## src/rtl/ide_pio_ctrl.sv

```systemverilog
// IDE PIO cycle engine for the Zorro-II IDE slot.
// Shares the autoconfig window with the boot ROM (ROM on reads until the first
// write), runs timed setup/active/recovery PIO cycles with IORDY extension and
// timeout, and terminates CPU cycles with DTACK_n. Supports one or two channels.
`timescale 1ns/1ps
module ide_pio_ctrl #(
  parameter int NUM_CH      = 2,
  parameter int SETUP_CYC   = 1,
  parameter int ACTIVE_CYC  = 3,
  parameter int RECOVER_CYC = 2,
  parameter int ROM_WAIT    = 2,
  parameter int IORDY_TMO   = 16
) (
  input  logic                  CLKCPU,
  input  logic                  RESET_n,
  input  logic [7:0]            A_HIGH,
  input  logic                  A12,
  input  logic                  A13,
  input  logic                  A14,
  input  logic                  RW_n,
  input  logic                  AS_CPU_n,
  input  logic [7:0]            BASE_IDE,
  input  logic                  IDE_CONFIGURED_n,
  input  logic                  IDE_IORDY,
  output logic                  ROM_OE_n,
  output logic                  IDE_IOR_n,
  output logic                  IDE_IOW_n,
  output logic [2*NUM_CH-1:0]   IDE_CS_n,
  output logic                  IDE_ACCESS,
  output logic                  DTACK_n,
  output logic                  IORDY_TIMEOUT
);

  localparam int M1   = (SETUP_CYC > ACTIVE_CYC) ? SETUP_CYC : ACTIVE_CYC;
  localparam int M2   = (M1 > RECOVER_CYC) ? M1 : RECOVER_CYC;
  localparam int M3   = (M2 > ROM_WAIT) ? M2 : ROM_WAIT;
  localparam int MAXP = (M3 > IORDY_TMO) ? M3 : IORDY_TMO;
  localparam int CW   = $clog2(MAXP) + 1;
  localparam int CSW  = 2 * NUM_CH;
  localparam logic [CW-1:0] ONE = CW'(1);

  typedef enum logic [2:0] {
    IDLE, ROM, ROMACK, SETUP, STROBE, ACK, RECOVER
  } state_t;

  state_t          state_q, state_d;
  logic [CW-1:0]   cnt_q, cnt_d;
  logic [CW-1:0]   ext_q, ext_d;
  logic            ide_en_q, ide_en_d;
  logic            rw_q, rw_d;
  logic            rom_oe_n_q, rom_oe_n_d;
  logic            ior_n_q, ior_n_d;
  logic            iow_n_q, iow_n_d;
  logic [CSW-1:0]  cs_n_q, cs_n_d;
  logic            access_q, access_d;
  logic            dtack_n_q, dtack_n_d;
  logic            tmo_q, tmo_d;

  logic hit;
  logic sel_ch;

  assign hit    = !IDE_CONFIGURED_n && (A_HIGH == BASE_IDE) && !AS_CPU_n;
  assign sel_ch = (NUM_CH > 1) ? A14 : 1'b0;

  // Chip selects for the addressed channel; every other channel stays deselected.
  function automatic logic [CSW-1:0] cs_pattern(input logic ch, input logic a12,
                                                input logic a13);
    logic [CSW-1:0] v;
    v = '1;
    for (int c = 0; c < NUM_CH; c++) begin
      if (c[0] == ch) begin
        v[2*c]   = ~a12;
        v[2*c+1] = ~a13;
      end
    end
    return v;
  endfunction

  // Next-state and next-output logic; every output is registered from here.
  always_comb begin
    state_d    = state_q;
    cnt_d      = cnt_q;
    ext_d      = ext_q;
    ide_en_d   = ide_en_q;
    rw_d       = rw_q;
    rom_oe_n_d = rom_oe_n_q;
    ior_n_d    = ior_n_q;
    iow_n_d    = iow_n_q;
    cs_n_d     = cs_n_q;
    access_d   = access_q;
    dtack_n_d  = dtack_n_q;
    tmo_d      = 1'b0;
    case (state_q)
      IDLE: begin
        if (hit) begin
          rw_d  = RW_n;
          cnt_d = ONE;
          if (RW_n && !ide_en_q) begin
            state_d    = ROM;
            rom_oe_n_d = 1'b0;
          end else begin
            state_d  = SETUP;
            cs_n_d   = cs_pattern(sel_ch, A12, A13);
            access_d = 1'b1;
            if (!RW_n) ide_en_d = 1'b1;
          end
        end
      end
      ROM: begin
        if (AS_CPU_n) begin
          state_d    = IDLE;
          rom_oe_n_d = 1'b1;
        end else if (cnt_q == CW'(ROM_WAIT)) begin
          state_d   = ROMACK;
          dtack_n_d = 1'b0;
        end else begin
          cnt_d = cnt_q + ONE;
        end
      end
      ROMACK: begin
        if (AS_CPU_n) begin
          state_d    = IDLE;
          rom_oe_n_d = 1'b1;
          dtack_n_d  = 1'b1;
        end
      end
      SETUP: begin
        if (AS_CPU_n) begin
          state_d  = RECOVER;
          cs_n_d   = '1;
          access_d = 1'b0;
          cnt_d    = ONE;
        end else if (cnt_q == CW'(SETUP_CYC)) begin
          state_d = STROBE;
          cnt_d   = ONE;
          ext_d   = '0;
          if (rw_q) ior_n_d = 1'b0;
          else      iow_n_d = 1'b0;
        end else begin
          cnt_d = cnt_q + ONE;
        end
      end
      STROBE: begin
        if (AS_CPU_n) begin
          state_d  = RECOVER;
          ior_n_d  = 1'b1;
          iow_n_d  = 1'b1;
          cs_n_d   = '1;
          access_d = 1'b0;
          cnt_d    = ONE;
        end else if (cnt_q != CW'(ACTIVE_CYC)) begin
          cnt_d = cnt_q + ONE;
        end else if (IDE_IORDY || (ext_q == CW'(IORDY_TMO))) begin
          // IORDY only matters once the minimum active time has elapsed.
          state_d   = ACK;
          ior_n_d   = 1'b1;
          iow_n_d   = 1'b1;
          dtack_n_d = 1'b0;
          tmo_d     = !IDE_IORDY;
        end else begin
          ext_d = ext_q + ONE;
        end
      end
      ACK: begin
        if (AS_CPU_n) begin
          state_d   = RECOVER;
          cs_n_d    = '1;
          access_d  = 1'b0;
          dtack_n_d = 1'b1;
          cnt_d     = ONE;
        end
      end
      RECOVER: begin
        if (cnt_q == CW'(RECOVER_CYC)) state_d = IDLE;
        else                           cnt_d   = cnt_q + ONE;
      end
      default: state_d = IDLE;
    endcase
  end

  // State and output registers; reset returns everything to idle immediately.
  always_ff @(posedge CLKCPU or negedge RESET_n) begin
    if (!RESET_n) begin
      state_q    <= IDLE;
      cnt_q      <= '0;
      ext_q      <= '0;
      ide_en_q   <= 1'b0;
      rw_q       <= 1'b1;
      rom_oe_n_q <= 1'b1;
      ior_n_q    <= 1'b1;
      iow_n_q    <= 1'b1;
      cs_n_q     <= '1;
      access_q   <= 1'b0;
      dtack_n_q  <= 1'b1;
      tmo_q      <= 1'b0;
    end else begin
      state_q    <= state_d;
      cnt_q      <= cnt_d;
      ext_q      <= ext_d;
      ide_en_q   <= ide_en_d;
      rw_q       <= rw_d;
      rom_oe_n_q <= rom_oe_n_d;
      ior_n_q    <= ior_n_d;
      iow_n_q    <= iow_n_d;
      cs_n_q     <= cs_n_d;
      access_q   <= access_d;
      dtack_n_q  <= dtack_n_d;
      tmo_q      <= tmo_d;
    end
  end

  assign ROM_OE_n      = rom_oe_n_q;
  assign IDE_IOR_n     = ior_n_q;
  assign IDE_IOW_n     = iow_n_q;
  assign IDE_CS_n      = cs_n_q;
  assign IDE_ACCESS    = access_q;
  assign DTACK_n       = dtack_n_q;
  assign IORDY_TIMEOUT = tmo_q;

endmodule

```

## config.mk

```make
export PLATFORM = ihp-sg13g2
export DESIGN_NAME = ide_pio_ctrl
export DESIGN_NICKNAME = d
export VERILOG_FILES = /design/src/rtl/ide_pio_ctrl.sv
export SDC_FILE = /design/constraint.sdc
export NUM_CORES = 1
export LEC_CHECK = 0
export ABC_AREA = 1
export BUFFER_PORTS_ARGS = -buffer_cell sg13g2_buf_2
export CELL_PAD_IN_SITES_DETAIL_PLACEMENT = 0
export CELL_PAD_IN_SITES_GLOBAL_PLACEMENT = 1
export CORE_ASPECT_RATIO = 1.4
export CORE_MARGIN = 25
export CORE_UTILIZATION = 25
export CTS_CLUSTER_DIAMETER = 30
export DETAILED_ROUTE_END_ITERATION = 10
export PLACE_DENSITY = 0.53
export SLEW_MARGIN = 25
export SYNTH_ARGS = -nofsm -noshare
export SYNTH_HDL_FRONTEND = slang
export SYNTH_SLANG_ARGS = --single-unit
export TNS_END_PERCENT = 50
```

## constraint.sdc

```tcl
create_clock -name CLKCPU -period 3.2 [get_ports CLKCPU]
set_input_delay 0.32 -clock CLKCPU [delete_from_list [all_inputs] [get_ports CLKCPU]]
set_output_delay 0.32 -clock CLKCPU [all_outputs]
set_load 0.01 [all_outputs]
```

## ihp-sg13g2_excerpts/config.mk

```make
# From ihp-sg13g2/config.mk (excerpt)
# A value set with ?= is a default, which the design's own settings replace.
export DONT_USE_CELLS += \
sg13g2_lgcp_1 \
sg13g2_sighold \
sg13g2_slgcp_1 \
sg13g2_dfrbp_2
export CORE_MARGIN ?= 17.5
export PLACE_DENSITY ?= 0.65
export MIN_ROUTING_LAYER    ?= Metal2
export MAX_ROUTING_LAYER    ?= Metal5
```

## ihp-sg13g2_excerpts/tech.lef

```lef
# From ihp-sg13g2/lef/sg13g2_tech.lef (excerpt)
LAYER Metal2
  TYPE ROUTING ;
  DIRECTION VERTICAL ;
  PITCH 0.48 ;
  WIDTH 0.20 ;
END Metal2
LAYER Metal3
  TYPE ROUTING ;
  DIRECTION HORIZONTAL ;
  PITCH 0.42 ;
  WIDTH 0.20 ;
END Metal3
LAYER Metal4
  TYPE ROUTING ;
  DIRECTION VERTICAL ;
  PITCH 0.48 ;
  WIDTH 0.20 ;
END Metal4
LAYER Metal5
  TYPE ROUTING ;
  DIRECTION HORIZONTAL ;
  PITCH 0.42 ;
  WIDTH 0.20 ;
END Metal5
# From ihp-sg13g2/lef/sg13g2_stdcell.lef (excerpt)
SITE CoreSite
  CLASS CORE ;
  SIZE 0.48 BY 3.78 ;
END CoreSite
```

## ihp-sg13g2_excerpts/setRC.tcl

```tcl
# From ihp-sg13g2/setRC.tcl (excerpt)
# kohm/um and pF/um, for estimates until the routed wires are extracted.
set_layer_rc -layer Metal2 -resistance 2.53519E-03 -capacitance 1.69121E-04
set_layer_rc -layer Metal3 -resistance 1.54329E-03 -capacitance 1.82832E-04
set_layer_rc -layer Metal4 -resistance 6.31424E-04 -capacitance 1.66454E-04
set_layer_rc -layer Metal5 -resistance 6.84051E-04 -capacitance 8.57431E-05
set_wire_rc -signal -resistance 2.07259E-03 -capacitance 1.73072E-04
set_wire_rc -clock -resistance 2.48603E-03 -capacitance 1.44812E-04
```

## ihp-sg13g2_excerpts/cells.lib

```liberty
/* Excerpt of the cell library that the flow read, with its values unchanged. Cells: for some kinds
   of gate, the type with the most total area after synthesis of the first run. It also covers part
   of the worst setup path after synthesis of the first run. Delay tables are given for some arcs of
   that path, cut to the rows and columns near its slews and loads. Where several tables fit an
   arc's edges, the slowest sets its delay; tables that set no delay on this path are left out.
   Other cells, attributes and tables are omitted. */
/* ihp-sg13g2/lib/sg13g2_stdcell_typ_1p20V_25C.lib */
library (sg13g2_stdcell_typ_1p20V_25C) {
  delay_model : table_lookup;
  capacitive_load_unit (1,pf);
  leakage_power_unit : "1pW";
  time_unit : "1ns";
  voltage_unit : "1V";
  input_threshold_pct_fall : 50;
  input_threshold_pct_rise : 50;
  nom_temperature : 25;
  nom_voltage : 1.2;
  output_threshold_pct_fall : 50;
  output_threshold_pct_rise : 50;
  slew_lower_threshold_pct_fall : 20;
  slew_lower_threshold_pct_rise : 20;
  slew_upper_threshold_pct_fall : 80;
  slew_upper_threshold_pct_rise : 80;
  operating_conditions (sg13g2_stdcell_typ_1p20V_25C) {
    process : 1;
    temperature : 25;
    voltage : 1.2;
  }
  lu_table_template (TIMING_DELAY_7x7ds1) {
    variable_1 : input_net_transition;
    variable_2 : total_output_net_capacitance;
  }
  cell (sg13g2_buf_4) {
    area : 14.5152;
    pin (X) {
      direction : "output";
      function : "A";
      timing () {
        related_pin : "A";
        timing_sense : positive_unate;
        timing_type : combinational;
        cell_rise (TIMING_DELAY_7x7ds1) {
          index_1 ("0.0186, 0.0966");
          index_2 ("0.001, 0.0936, 0.156");
          values ( \
            "0.0708627, 0.146472, 0.190494", \
            "0.112562, 0.189354, 0.233147" \
          );
        }
      }
    }
    pin (A) {
      direction : "input";
      capacitance : 0.00370215;
    }
  }
  cell (sg13g2_dfrbpq_1) {
    area : 48.9888;
    cell_leakage_power : 510.516;
    pin (Q) {
      direction : "output";
      function : "IQ";
    }
    pin (CLK) {
      direction : "input";
      capacitance : 0.00276968;
    }
    pin (D) {
      direction : "input";
      capacitance : 0.00141962;
    }
    pin (RESET_B) {
      direction : "input";
      capacitance : 0.00508666;
    }
    ff (IQ,IQN) {
      clear : "RESET_B'";
      clocked_on : "CLK";
      next_state : "D";
    }
  }
  cell (sg13g2_nand2_1) {
    area : 7.2576;
    cell_leakage_power : 81.2456;
    pin (Y) {
      direction : "output";
      function : "!(A*B)";
      timing () {
        related_pin : "B";
        timing_sense : negative_unate;
        timing_type : combinational;
        cell_rise (TIMING_DELAY_7x7ds1) {
          index_1 ("0.0186, 0.0966");
          index_2 ("0.001, 0.0234");
          values ( \
            "0.0264791, 0.090237", \
            "0.0522366, 0.133473" \
          );
        }
      }
    }
    pin (A) {
      direction : "input";
      capacitance : 0.00288593;
    }
    pin (B) {
      direction : "input";
      capacitance : 0.00297812;
    }
  }
  cell (sg13g2_nand2_2) {
    area : 10.8864;
    pin (Y) {
      direction : "output";
      function : "!(A*B)";
      timing () {
        related_pin : "A";
        timing_sense : negative_unate;
        timing_type : combinational;
        cell_rise (TIMING_DELAY_7x7ds1) {
          index_1 ("0.0186, 0.0966, 0.174");
          index_2 ("0.001, 0.0468");
          values ( \
            "0.0204448, 0.0866931", \
            "0.0389719, 0.129352", \
            "0.0479238, 0.162963" \
          );
        }
      }
    }
    pin (A) {
      direction : "input";
      capacitance : 0.00559162;
    }
    pin (B) {
      direction : "input";
      capacitance : 0.00571313;
    }
  }
  cell (sg13g2_nand3_1) {
    area : 9.072;
    pin (Y) {
      direction : "output";
      function : "!(A*B*C)";
      timing () {
        related_pin : "B";
        timing_sense : negative_unate;
        timing_type : combinational;
        cell_fall (TIMING_DELAY_7x7ds1) {
          index_1 ("0.0186, 0.0966, 0.174");
          index_2 ("0.001, 0.0234");
          values ( \
            "0.0533148, 0.188643", \
            "0.0793009, 0.223065", \
            "0.0964369, 0.254611" \
          );
        }
      }
    }
    pin (A) {
      direction : "input";
      capacitance : 0.00287977;
    }
    pin (B) {
      direction : "input";
      capacitance : 0.00300949;
    }
    pin (C) {
      direction : "input";
      capacitance : 0.00297917;
    }
  }
  cell (sg13g2_nor2_1) {
    area : 7.2576;
    cell_leakage_power : 82.9235;
    pin (Y) {
      direction : "output";
      function : "!(A+B)";
    }
    pin (A) {
      direction : "input";
      capacitance : 0.00304068;
    }
    pin (B) {
      direction : "input";
      capacitance : 0.00291906;
    }
  }
  cell (sg13g2_nor2b_1) {
    area : 9.072;
    pin (Y) {
      direction : "output";
      function : "!(A+!B_N)";
      timing () {
        related_pin : "B_N";
        timing_sense : positive_unate;
        timing_type : combinational;
        cell_rise (TIMING_DELAY_7x7ds1) {
          index_1 ("0.0186, 0.0966, 0.174");
          index_2 ("0.001, 0.0234");
          values ( \
            "0.0718906, 0.203199", \
            "0.105429, 0.236985", \
            "0.126989, 0.258726" \
          );
        }
      }
    }
    pin (A) {
      direction : "input";
      capacitance : 0.00292348;
    }
    pin (B_N) {
      direction : "input";
      capacitance : 0.00226593;
    }
  }
  cell (sg13g2_o21ai_1) {
    area : 9.072;
    pin (Y) {
      direction : "output";
      function : "!((A1+A2)*B1)";
      timing () {
        related_pin : "B1";
        timing_sense : negative_unate;
        timing_type : combinational;
        when : "(!A1 * A2)";
        cell_fall (TIMING_DELAY_7x7ds1) {
          index_1 ("0.0186, 0.0966, 0.174");
          index_2 ("0.001, 0.0234");
          values ( \
            "0.0305325, 0.125421", \
            "0.0513187, 0.164905", \
            "0.0623565, 0.198658" \
          );
        }
      }
    }
    pin (A1) {
      direction : "input";
      capacitance : 0.00337155;
    }
    pin (A2) {
      direction : "input";
      capacitance : 0.0033406;
    }
    pin (B1) {
      direction : "input";
      capacitance : 0.00320963;
    }
  }
}
```

# Word level (Yosys, flattened, before mapping)
# Cells that the tools add are included.
# op_classes
n_reduce_logical	27
eq_ne	35
n_addsub	2
mux	63
n_bitwise	4
# ops
cell	count
$mux W5	13
$mux W3	11
$ne A2 B2 Y1 const B	16
$pmux W5 S6	1
$mux W1	24
$pmux W3 S7	1
$reduce_and A6 Y1	3
$ne A3 B3 Y1 const B	5
$mux W4	3
$reduce_and A4 Y1	3
$add A5 B1 Y5 const B	2
$pmux W5 S2	1
$eq A3 B3 Y1 const B	3
$eq A8 B8 Y1	1
$pmux W1 S2	4
$pmux W4 S2	1
$reduce_and A8 Y1	1
$reduce_and A7 Y1	1
$eq A3 B2 Y1 const B	2
$mux W2	3
$ne A2 B1 Y1 const B	3
$reduce_bool A2 Y1	3
$reduce_bool A6 Y1	1
$eq A5 B1 Y1 const B	1
other kinds (15)	24
# totals
ff_bits	25
output_inout_bits	10
input_bits	25

# Longest topological paths before layout
# Gate-level depths: netlist of the first run.
# depth
ltp_word	6
mapped_depth	11
depth_no_buf	11

# Worst setup path before layout of the first run
# No wires, ideal clock.
# synth_timing
path_kind	input to register
start	input AS_CPU_n
end	register cnt_q[2]
t_arrival_ps	1058
setup_ps	119
required_time_ps	3081
n_path_buf	2
setup_slack_ps	2023
cell_stages	10
path_cell_list	buf_4 -> nor2_1 -> o21ai_1 -> nor2_1 -> nor2b_1 -> nand2_1 -> nand2_2 -> buf_4 -> nand3_1 -> nand2_1
# synth_via
elab_chain_cells	4
elab_cells_between_ends	10
# synth_lines
element	line_no	text
from (decl)	21	input logic AS_CPU_n,
$logic_not A1 Y1	62	assign hit = !IDE_CONFIGURED_n && (A_HIGH == BASE_IDE) && !AS_CPU_n;
$logic_and A1 B1 Y1	62	
$ne A2 B2 Y1 (no source line)	-	
$reduce_and A5 Y1 (no source line)	-	
to (signal assigned)	198	cnt_q <= cnt_d;
to (decl)	47	logic [CW-1:0] cnt_q, cnt_d;
# Parallel ways exist; a longest one is shown, timed or not.
# A chain may end at the register's enable or synchronous reset.

# Worst setup path after layout of the first run
# layout_timing
start	register state_q[0]
end	register cs_n_q[2] (netlist: IDE_CS_n[2])
# layout_via
elab_chain_cells	4
elab_cells_between_ends	11
# layout_lines
element	line_no	text
from (decl)	46	state_t state_q, state_d;
from (signal assigned)	197	state_q <= state_d;
$eq A3 B3 Y1 / $eq A3 B2 Y1 (equally long branches)	93	case (state_q)
$reduce_or A3 Y1 (no source line)	-	
$ne A2 B1 Y1 (no source line) / $reduce_bool A2 Y1 (equally long branches)	-	
$reduce_and A4 Y1 (no source line)	-	
to (signal assigned)	205	cs_n_q <= cs_n_d;
to (decl)	54	logic [CSW-1:0] cs_n_q, cs_n_d;
# Parallel ways exist; a longest one is shown, timed or not.

# Cells and area after synthesis of the first run, for the excerpt's cell types
# synth_cells_by_type
cell	count	area_um2
dfrbpq_1	25	1224.7
nand2_1	68	493.5
nor2_1	30	217.7
nand3_1	23	208.7
o21ai_1	17	154.2
nand2_2	4	43.5
buf_4	2	29.0
nor2b_1	3	27.2
types not in the excerpt (13)	72	625.9
all cells	244	3024.5

# Cell delays on the worst setup path before layout of the first run
# No wires, ideal clock.
# synth_path_start
path_kind	input to register
port_arrival_ns	0.3200
# synth_arcs
cell	pins	edges	input_slew_ns	output_load_pF	cell_delay_ns	t_out_ns
buf_4	A to X	fall to fall	0.0000	0.0268	0.0714	0.3914
nor2_1	A to Y	fall to rise	0.0346	0.0033	0.0604	0.4518
o21ai_1	B1 to Y	rise to fall	0.0474	0.0028	0.0466	0.4983
nor2_1	B to Y	fall to rise	0.0353	0.0023	0.0482	0.5465
nor2b_1	B_N to Y	rise to rise	0.0412	0.0060	0.1111	0.6576
nand2_1	A to Y	rise to fall	0.0742	0.0083	0.0816	0.7392
nand2_2	A to Y	fall to rise	0.0675	0.0248	0.0743	0.8135
buf_4	A to X	rise to rise	0.0697	0.0304	0.1224	0.9359
nand3_1	B to Y	rise to fall	0.0487	0.0029	0.0748	1.0108
nand2_1	B to Y	fall to rise	0.0769	0.0014	0.0472	1.0579
# synth_capture
t_arrival_ns	1.0579
required_time_ns	3.0806
setup_slack_ns	2.0227

==> out/results.txt, run 1 <==
Vias: 1540
Req. time, crit path: 3.28 ns
Core Area: 0.0118 mm2
Nets: 312
R2R setup slack: 1.74 ns
CTS Root Cell: buf_4
Ys flop type: dfrbpq_1
DRC violations left: 0
Pwr per Cell Area: 355 mW/mm2
Syn avg cell area: 12.4 um2
Cts repair resizes: 0
Setup CP Type: flip-flop to flip-flop
Max Slew Vio Count: 0
First DRT Iteration DRCs: 41
Die height: 180 um
Final period util: 0.455
CP startpoint kind: flip-flop
Proportion of layout cells with a drive suffix above 1: 0.167
N_taps: 0
Mapped cell area: 0.00302 mm2
Drt first pass iters: 4
Pleak: 0.531 uW
Routed len/inst: 22.8 um
Post-synth top area cell: dfrbpq_1
Max clock buf depth: 2
Fin. Hold Viols: 0
CTS sink cnt: 25
Die ar.: 0.0258 mm2
Max Freq: 687 MHz
Crit path DAT: 1.54 ns
Outcome: completed
Post-Syn Instances: 244
P&R area growth vs syn: 12.5%
First-pass GRT wire length: 10.2 mm
Clk Latency, worst-skew pair: 0.20 ns
Total wire length: 6.57 mm
ANT nets after route: 0
Total power: 1210 uW
MaxCap Viol Count: 0
Clk slew on worst S/H paths: 0.05 ns
Synth cell types: 21
Pin count of the biggest net entering global routing: 9
Gpl congestion: 0.506
Die Span X: 143 um
CTS tree: built
Synth area leaders: dfrbpq_1 40%, nand2_1 16%, nor2_1 7.2%, nand3_1 6.9%, inv_1 5.4%
Htree depth: 2
PortBufs: 34
Top-count cell post-synth: nand2_1
CTS Hold Bufs: 0
Setup crit end kind: flip-flop
Critical path peak fanout: 8
Hold crit path type: primary input to flip-flop
Ports: 35
CTS Buf Count: 5
Slew HR: 0.860
Post-synth net total: 269
Tmin final: 1.46 ns
Maximum vdd ir drop: 3910 uV
GRT Total Usage: 0.0361
Post CTS Setup Buffer Count: 0
Vias in the first global route: 1651
Ant diodes: 0
Row cnt: 34
Via density: 5.35
#FFs+latches synth: 25
HPWL after detailed placement: 5.48 mm
RSZ-0062 raised after global routing: false
Fin Setup TNS: 0 ns
Final Skew: 0.00638 ns
Yosys top cell area share: 0.405
Initial Utilization: 0.255
Max-fanout violation count: 0
Most frequent cells after synthesis: 68 x nand2_1, 30 x inv_1, 30 x nor2_1
Final setup fails: 0
Initial antenna violation count: 0
Ys Warns: 1
Sequential-to-total area share from yosys stat: 0.405
Slew @ Worst Pin: 0.350 ns
GRT Residual Overflow: 0
==> cell type report <==
type / instances / area (um2)
Timing Repair Buffer: 40 / 352
Multi-Input combinational cell: 182 / 1550
Clock inverter: 3 / 16.3
Clock buffer: 5 / 72.6
Sequential cell: 25 / 1220
Inverter: 33 / 185
Fill cell: 852 / 8440
==> stage by stage <==
step | cell area [um2] | cells | hold slack, ns | setup slack (ns) | util
detailed placement | 3310 | 280 | 0.283 | 1.63 | 0.280
CTS | 3400 | 288 | 0.241 | 1.72 | 0.287
floorplan | 3020 | 244 | 0.264 | 2.02 | -
finish | 3400 | 288 | 0.249 | 1.74 | 0.287
global route | 3400 | 288 | 0.241 | 1.54 | 0.287
global placement | 3310 | 280 | 0.278 | 1.61 | 0.280
==> cell families after synthesis <==
family | after synthesis | synth area share
flip-flops | 25 | 0.405
AND/OR/NAND/NOR | 147 | 0.388
buffers and inverters | 37 | 0.0816
AO/OA/AOI/OAI | 24 | 0.0732
XOR/XNOR | 11 | 0.0528
==> power by group <==
| part | internal (uW) | total, uW | switching [uW] |
|---|---|---|---|
| clock | 60.6 | 132 | 70.7 |
| combinational | 166 | 469 | 303 |
| sequential | 563 | 608 | 45.0 |
| total | 789 | 1210 | 419 |
==> placed cells by master, fill, tap and decap left out, drive strengths merged <==
cell type  synthesis  final
a21oi              5      5
a22oi              2      2
buf                4     45
dfrbpq            25     25
inv               33     36
nand2             72     72
nand2b             6      6
nand3             23     23
nand3b             1      1
nand4              1      1
nor2              32     32
nor2b              3      3
nor3               9      9
o21ai             17     17
xnor2              9      9
xor2               2      2
==> state kept, by name, indices dropped and copies added (netlist names) <==
register,cells
IDE_ACCESS,1
state_q,3
ext_q,5
IDE_CS_n,4
ROM_OE_n,1
IORDY_TIMEOUT,1
IDE_IOW_n,1
IDE_IOR_n,1
cnt_q,5
DTACK_n,1
rw_q,1
ide_en_q,1
==> critical path, stage by stage, from the launching register on <==
cell and delay [ns]:
dfrbpq_1 0.26, nand2_1 0.11, nor2_2 0.14, inv_1 0.13, nand2_2 0.08, nor2_2 0.05
o21ai_1 0.30, nand2_2 0.16, nand2_1 0.06, nand2_1 0.04
==> metal layers <==
layer   up-vias  GRT usage  routed length, um  share of wire
Metal1      874          -                  -              -
Metal2      646     0.0898               3680           0.56
Metal3       20     0.0563               2810           0.43
Metal4        0    0.00123                 87          0.013
Metal5        -          0                  0              0
==> path summary, 6_finish.rpt <==
path,start,end,depth (start not counted)
max in group asynchronous,RESET_n,cnt_q[0],3
min,IDE_IORDY,IORDY_TIMEOUT,2
max,state_q[0],IDE_CS_n[2],9
max reg2reg,state_q[0],IDE_CS_n[2],9
min in group asynchronous,RESET_n,cnt_q[3],1
min reg2reg,IDE_CS_n[1],IDE_CS_n[1],2
Power figures use the tool's default switching activity.
==> run 2, diff against run 1 <==
clock period = 1.45 ns   (was 3.2 ns; I/O delays follow)
==> run 2 against run 1 <==
Total power increased by 130%. Clock skew about the same. Core utilization increased by 1.3 points. Clock power increased by 130%. Global-route usage increased by 0.15 points. Sequential power increased by 120%. Final cell count increased by 6.9%. Non-clock buffer count increased by 20. Sequential cell count unchanged. Sequential share of layout area decreased by 1.6 points. Fmax increased by 16%. Design area increased by 4.6%. Critical path type unchanged. Highest routed layer unchanged.
==> out/results.txt, run 2 (synthesized netlist as in run 1, its figures left out) <==
P&R area growth vs syn: 17.8%
Pleak: 0.518 uW (-2.5%)
Most used cell, CP: nor2_1
Tmin final: 1.26 ns (-0.199 ns)
CTS tree: built
Ant diodes: 0 (unchanged)
Core Area: 0.0118 mm2 (unchanged)
Nets: 332 (+6.4%)
Max clock buf depth: 2 (unchanged)
Slew @ Worst Pin: 0.239 ns (-0.111 ns)
Hold Path Sink: IORDY_TIMEOUT
FILL cells: 869 (+2.0%)
Vias in the first global route: 1718 (+4.1%)
Max Freq: 796 MHz (+16%)
Commonest non-fill, non-tap cell in the layout: nand2_1
Vias: 1629 (+5.8%)
Htree depth: 2 (unchanged)
CP startpoint kind: flip-flop
Pwr per Cell Area: 776 mW/mm2 (+120%)
Final setup fails: 0 (unchanged)
Clk Latency, worst-skew pair: 0.20 ns (about the same)
MaxCap Viol Count: 0 (unchanged)
Die Span X: 143 um (unchanged)
Ports: 35 (unchanged)
Via density: 5.29 (-1.1%)
Worst-path cell chain: inv_1 > nand3_1 > buf_4 > inv_2 > nand2_1 > buf_1 > nand2_1 > nand3b_1 > buf_1 > nor2_1 > nor2_1 > nor2_1
Proportion of layout cells with a drive suffix above 1: 0.166 (-0.00108)
Hold crit path type: primary input to flip-flop
Final period util: 0.866 (+0.411)
Max incr delay on CP: 0.26 ns (-0.04 ns)
Hold_sp: IDE_IORDY
Fin Setup TNS: 0 ns (unchanged)
CTS Buf Count: 5 (unchanged)
Drt first pass iters: 4 (unchanged)
RR Endpoint: ext_q[3]
GRT Total Usage: 0.0376 (+0.00149)
CTS Root Cell: buf_4
Slowest-stage cell, CP: dfrbpq_1
First-pass GRT wire length: 10.7 mm (+4.4%)
Placed insts: 295 (+5.4%)
Req. time, crit path: 1.53 ns (-1.75 ns)
Clk slew on worst S/H paths: 0.05 ns (about the same)
Die ar.: 0.0258 mm2 (unchanged)
Pin count of the biggest net entering global routing: 9 (unchanged)
Fin. Hold Viols: 0 (unchanged)
CTS sink cnt: 25 (unchanged)
PortBufs: 34 (unchanged)
Gpl congestion: 0.504 (-0.36%)
Total wire length: 6.72 mm (+2.3%)
R2R setup slack: 0.19 ns (-1.55 ns)
Max-fanout violation count: 0 (unchanged)
Max Slew Vio Count: 0 (unchanged)
GRT Residual Overflow: 0 (unchanged)
Die height: 180 um (unchanged)
Setup crit end kind: flip-flop
R2R cell count: 12 (+3)
Outcome: completed
Final Skew: 0.00629 ns (-0.0000813 ns)
N_taps: 0 (unchanged)
RR Startpoint: state_q[0]
Commonest non-fill, non-tap cells in the layout: 68 x nand2_1, 35 x buf_2, 33 x inv_1, 29 x nor2_1, 25 x dfrbpq_1
Metal2 wire length: 3.70 mm (+0.65%)
HPWL after detailed placement: 5.58 mm (+1.7%)
RSZ-0062 raised after global routing: false
Crit path DAT: 1.34 ns (-0.20 ns)
DR WL Metal3: 2.88 mm (+2.6%)
Maximum vdd ir drop: 6350 uV (+63%)
Routed len/inst: 21.8 um (-4.3%)
CTS Hold Bufs: 0 (unchanged)
Initial antenna violation count: 0 (unchanged)
Worst hold stages: 2 (unchanged)
First DRT Iteration DRCs: 41 (unchanged)
Metal4 wire length: 142 um (+63%)
Initial Utilization: 0.255 (unchanged)
Critical path peak fanout: 8 (unchanged)
Slew HR: 0.905 (+0.0442)
ANT nets after route: 0 (unchanged)
Setup CP Type: flip-flop to flip-flop
DRC violations left: 0 (unchanged)
Row cnt: 34 (unchanged)
Non-Filler Instances: 308 (+6.9%)
run 2: changes by cell type in the layout (fill, tap and decap cells not counted):
cell and delta:
nor2_2 +1, buf_1 +18, nor2_1 -1, buf_4 +1
buf_2 +1
run 2: area by class of cell:
cell class,count,area (um2),area share
Sequential cell,25,1220,0.344
Inverter,33,185,0.0520
Clock buffer,5,72.6,0.0204
Clock inverter,3,16.3,0.00458
Timing Repair Buffer,60,506,0.142
Multi-Input combinational cell,182,1560,0.437
run 2: critical path, delay by kind of cell (launching register included):
kind                   cells  cell delay, ns
DFF                        1            0.26
and+or+nand+nor            7            0.43
buffers and inverters      5            0.45
run 2: power by group:
part	switching, uW	internal (uW)
Combinational	676	440
Sequential	107	1240
Clock	166	134
run 2: repair_timing:
action,in CTS,in global routing
gates resized for setup,0,1
setup endpoints to repair,0,19
setup buffers,0,5
run 2: worst max-delay path by stage:
stage | slack, ns | startpoint | cells past startpoint | end
after global placement | 0.07 | state_q[2] | 10 | cnt_q[0]
after global routing | 0.03 | state_q[0] | 10 | cnt_q[0]
final | 0.19 | state_q[0] | 12 | ext_q[3]
after detailed placement | 0.05 | state_q[0] | 8 | IDE_CS_n[1]
after floorplan | 0.33 | state_q[2] | 8 | IDE_CS_n[0]
after CTS | 0.04 | state_q[0] | 8 | IDE_CS_n[2]
run 2: per-layer routing:
metal,track usage,up-vias,part of all wire
Metal4,0,0,0.021
Metal1,-,912,-
Metal2,0.0937,692,0.55
Metal5,0,-,0
Metal3,0.0595,25,0.43
run 2: metrics by stage:
stage                      util  setup slack, ns  power (uW)  hold slack [ns]  instance area (um2)
after floorplan               -            0.333        2090            0.204                 3020
after global placement    0.289           0.0711        2490            0.278                 3420
after detailed placement  0.289           0.0520        2470            0.281                 3420
after CTS                 0.297           0.0383        2780           0.0643                 3510
after global routing      0.301           0.0311        3000           0.0723                 3560
final                     0.301            0.194        2770           0.0763                 3560
==> run 3, diff against run 2 <==
PLACE_DENSITY = 0.55   (was 0.53)
clock period = 1 ns   (was 1.45 ns; I/O delays follow)
==> run 3 against run 2 <==
The flow now finishes with violations (setup timing). Sequential power increased by 44%. Core utilization increased by 7.9 points. Clock power increased by 45%. First-iteration DRC count increased to 2.8 times the previous value. Wire length increased by 13%. Sequential cell count unchanged. Critical path depth decreased by 1. Clock skew decreased by 0.0012 ns. Critical endpoint is now IDE_CS_n[1].
==> out/results.txt, run 3 (synthesized netlist as in run 1, its figures left out) <==
Pwr per Cell Area: 1110 mW/mm2 (+43%)
Max Freq: 901 MHz (+13%)
Total power: 4980 uW (+80%)
Critical path peak fanout: 6 (-2)
CTS tree: built
Die Span X: 143 um (unchanged)
Htree depth: 2 (unchanged)
Seq pwr share: 0.388 (-0.100)
GRT Total Usage: 0.0425 (+0.00490)
Hold Slack: 0.0431 ns (-0.0332 ns)
HPWL after detailed placement: 6.16 mm (+10%)
Die height: 180 um (unchanged)
Vias: 1918 (+18%)
Routed len/inst: 19.5 um (-11%)
Crit path DAT: 1.19 ns (-0.15 ns)
N_taps: 0 (unchanged)
Drt first pass iters: 4 (unchanged)
Nets: 414 (+25%)
Post-placement cell area: 0.00399 mm2 (+17%)
ANT nets after route: 0 (unchanged)
Final setup margin: -0.110 ns (-0.305 ns)
Ports: 35 (unchanged)
Failing checks: setup timing
Pleak: 0.472 uW (-8.9%)
Clk Latency, worst-skew pair: 0.20 ns (about the same)
Non-Filler Instances: 390 (+27%)
Clk slew on worst S/H paths: 0.05 ns (about the same)
GRT Residual Overflow: 0 (unchanged)
Core Area: 0.0118 mm2 (unchanged)
DRC violations left: 0 (unchanged)
CTS sink cnt: 25 (unchanged)
Setup CP Type: flip-flop to flip-flop
RSZ-0062 raised after global routing: true
Die ar.: 0.0258 mm2 (unchanged)
Clk pwr share: 0.087 (-0.022)
Placed insts: 364 (+23%)
Via density: 4.92 (-7.0%)
Final Skew: 0.00512 ns (-0.00117 ns)
Max clock buf depth: 2 (unchanged)
Psw: 1670 uW (+76%)
Gpl congestion: 0.506 (+0.42%)
Ant diodes: 0 (unchanged)
P&R area growth vs syn: 48.6%
Combinational share of power: 0.525 (+0.121)
Req. time, crit path: 1.08 ns (-0.45 ns)
Fin Setup TNS: -1.86 ns (-1.86 ns)
Final setup fails: 22 (+22)
Proportion of layout cells with a drive suffix above 1: 0.323 (+0.157)
Maximum vdd ir drop: 22000 uV (+250%)
Pint: 3320 uW (+83%)
Outcome: finished, violations left
Max-fanout violation count: 0 (unchanged)
Pin count of the biggest net entering global routing: 9 (unchanged)
Max Slew Vio Count: 0 (unchanged)
Tmin final: 1.11 ns (-0.145 ns)
First DRT Iteration DRCs: 113 (+180%)
Final period util: 1.11 (+0.245)
CTS Buf Count: 5 (unchanged)
First-pass GRT wire length: 12.1 mm (+13%)
Setup crit end kind: flip-flop
Slew HR: 0.921 (+0.0169)
Initial Utilization: 0.255 (unchanged)
Total wire length: 7.60 mm (+13%)
Sw Share: 0.334 (-0.00854)
Hold crit path type: primary input to flip-flop
Row cnt: 34 (unchanged)
Finished layout cell area: 0.00449 mm2 (+26%)
PortBufs: 34 (unchanged)
Commonest non-fill, non-tap cells in the layout: 81 x buf_1, 51 x buf_2, 48 x nand2_1, 29 x inv_1, 24 x nand2_2
MaxCap Viol Count: 0 (unchanged)
Initial antenna violation count: 0 (unchanged)
Fin. Hold Viols: 0 (unchanged)
Commonest non-fill, non-tap cell in the layout: buf_1
Vias in the first global route: 1938 (+13%)
CTS Root Cell: buf_4
Slew @ Worst Pin: 0.197 ns (-0.0424 ns)
CP startpoint kind: flip-flop
-- run 3: final timing paths --
kind / startpoint / end / slack (ns) / depth (start not counted)
max reg2reg: state_q[1] / IDE_CS_n[1] / -0.11 / 11
min: IDE_IORDY / IORDY_TIMEOUT / 0.04 / 2
min reg2reg: IDE_CS_n[0] / IDE_CS_n[0] / 0.29 / 2
max in group asynchronous: RESET_n / IDE_CS_n[2] / 0.57 / 2
max: state_q[1] / IDE_CS_n[1] / -0.11 / 11
min in group asynchronous: RESET_n / cnt_q[0] / 0.16 / 1
-- run 3: worst max-delay path, stage by stage (launching register included) --
cell and delay (ns):
dfrbpq_2 0.22, buf_8 0.08, nand2_2 0.06, nor2_2 0.08, inv_2 0.06, nand2_2 0.06
nor2_2 0.04, o21ai_1 0.08, buf_2 0.12, nand2_2 0.11, nand2_1 0.06, nand2_1 0.05
-- run 3: power by group through the flow --
stage	registers [uW]	logic [uW]	clock network [uW]
3_5_place_dp	1930	2100	0
2_1_floorplan	1940	1100	0
5_1_grt	1960	2920	501
6_report	1940	2610	434
4_1_cts	1940	2500	464
3_3_place_gp	1930	2100	0
-- run 3: per-layer routing --
layer   wire [um]  up-vias  part of all wire  global-route usage
Metal1          -     1077                 -                   -
Metal2       4250      810              0.56               0.111
Metal3       3030       31              0.40              0.0620
Metal4        314        0             0.041             0.00123
Metal5          0        -                 0                   0
-- run 3: layout make-up --
| class | instances | area [um2] |
|---|---|---|
| clock inverter | 3 | 16.3 |
| multi-input combinational | 182 | 1710 |
| clock buffer | 5 | 72.6 |
| fill | 827 | 7350 |
| timing repair buffer | 142 | 1260 |
| inverter | 33 | 196 |
| sequential | 25 | 1240 |
-- run 3: through the flow --
stage,setup slack [ns],utilization
finish,-0.110,0.379
global route,-0.236,0.379
CTS,-0.122,0.370
detailed placement,-0.242,0.337
global placement,-0.230,0.337
floorplan,-0.0956,-
-- run 3: repair_timing --
action | CTS | global route
hold buffers | 0 | 0
setup endpoints to repair | 25 | 25
endpoints found under the hold margin | 0 | 0
setup buffers | 13 | 6
pin swaps | 26 | 20
resized for setup | 47 | 18
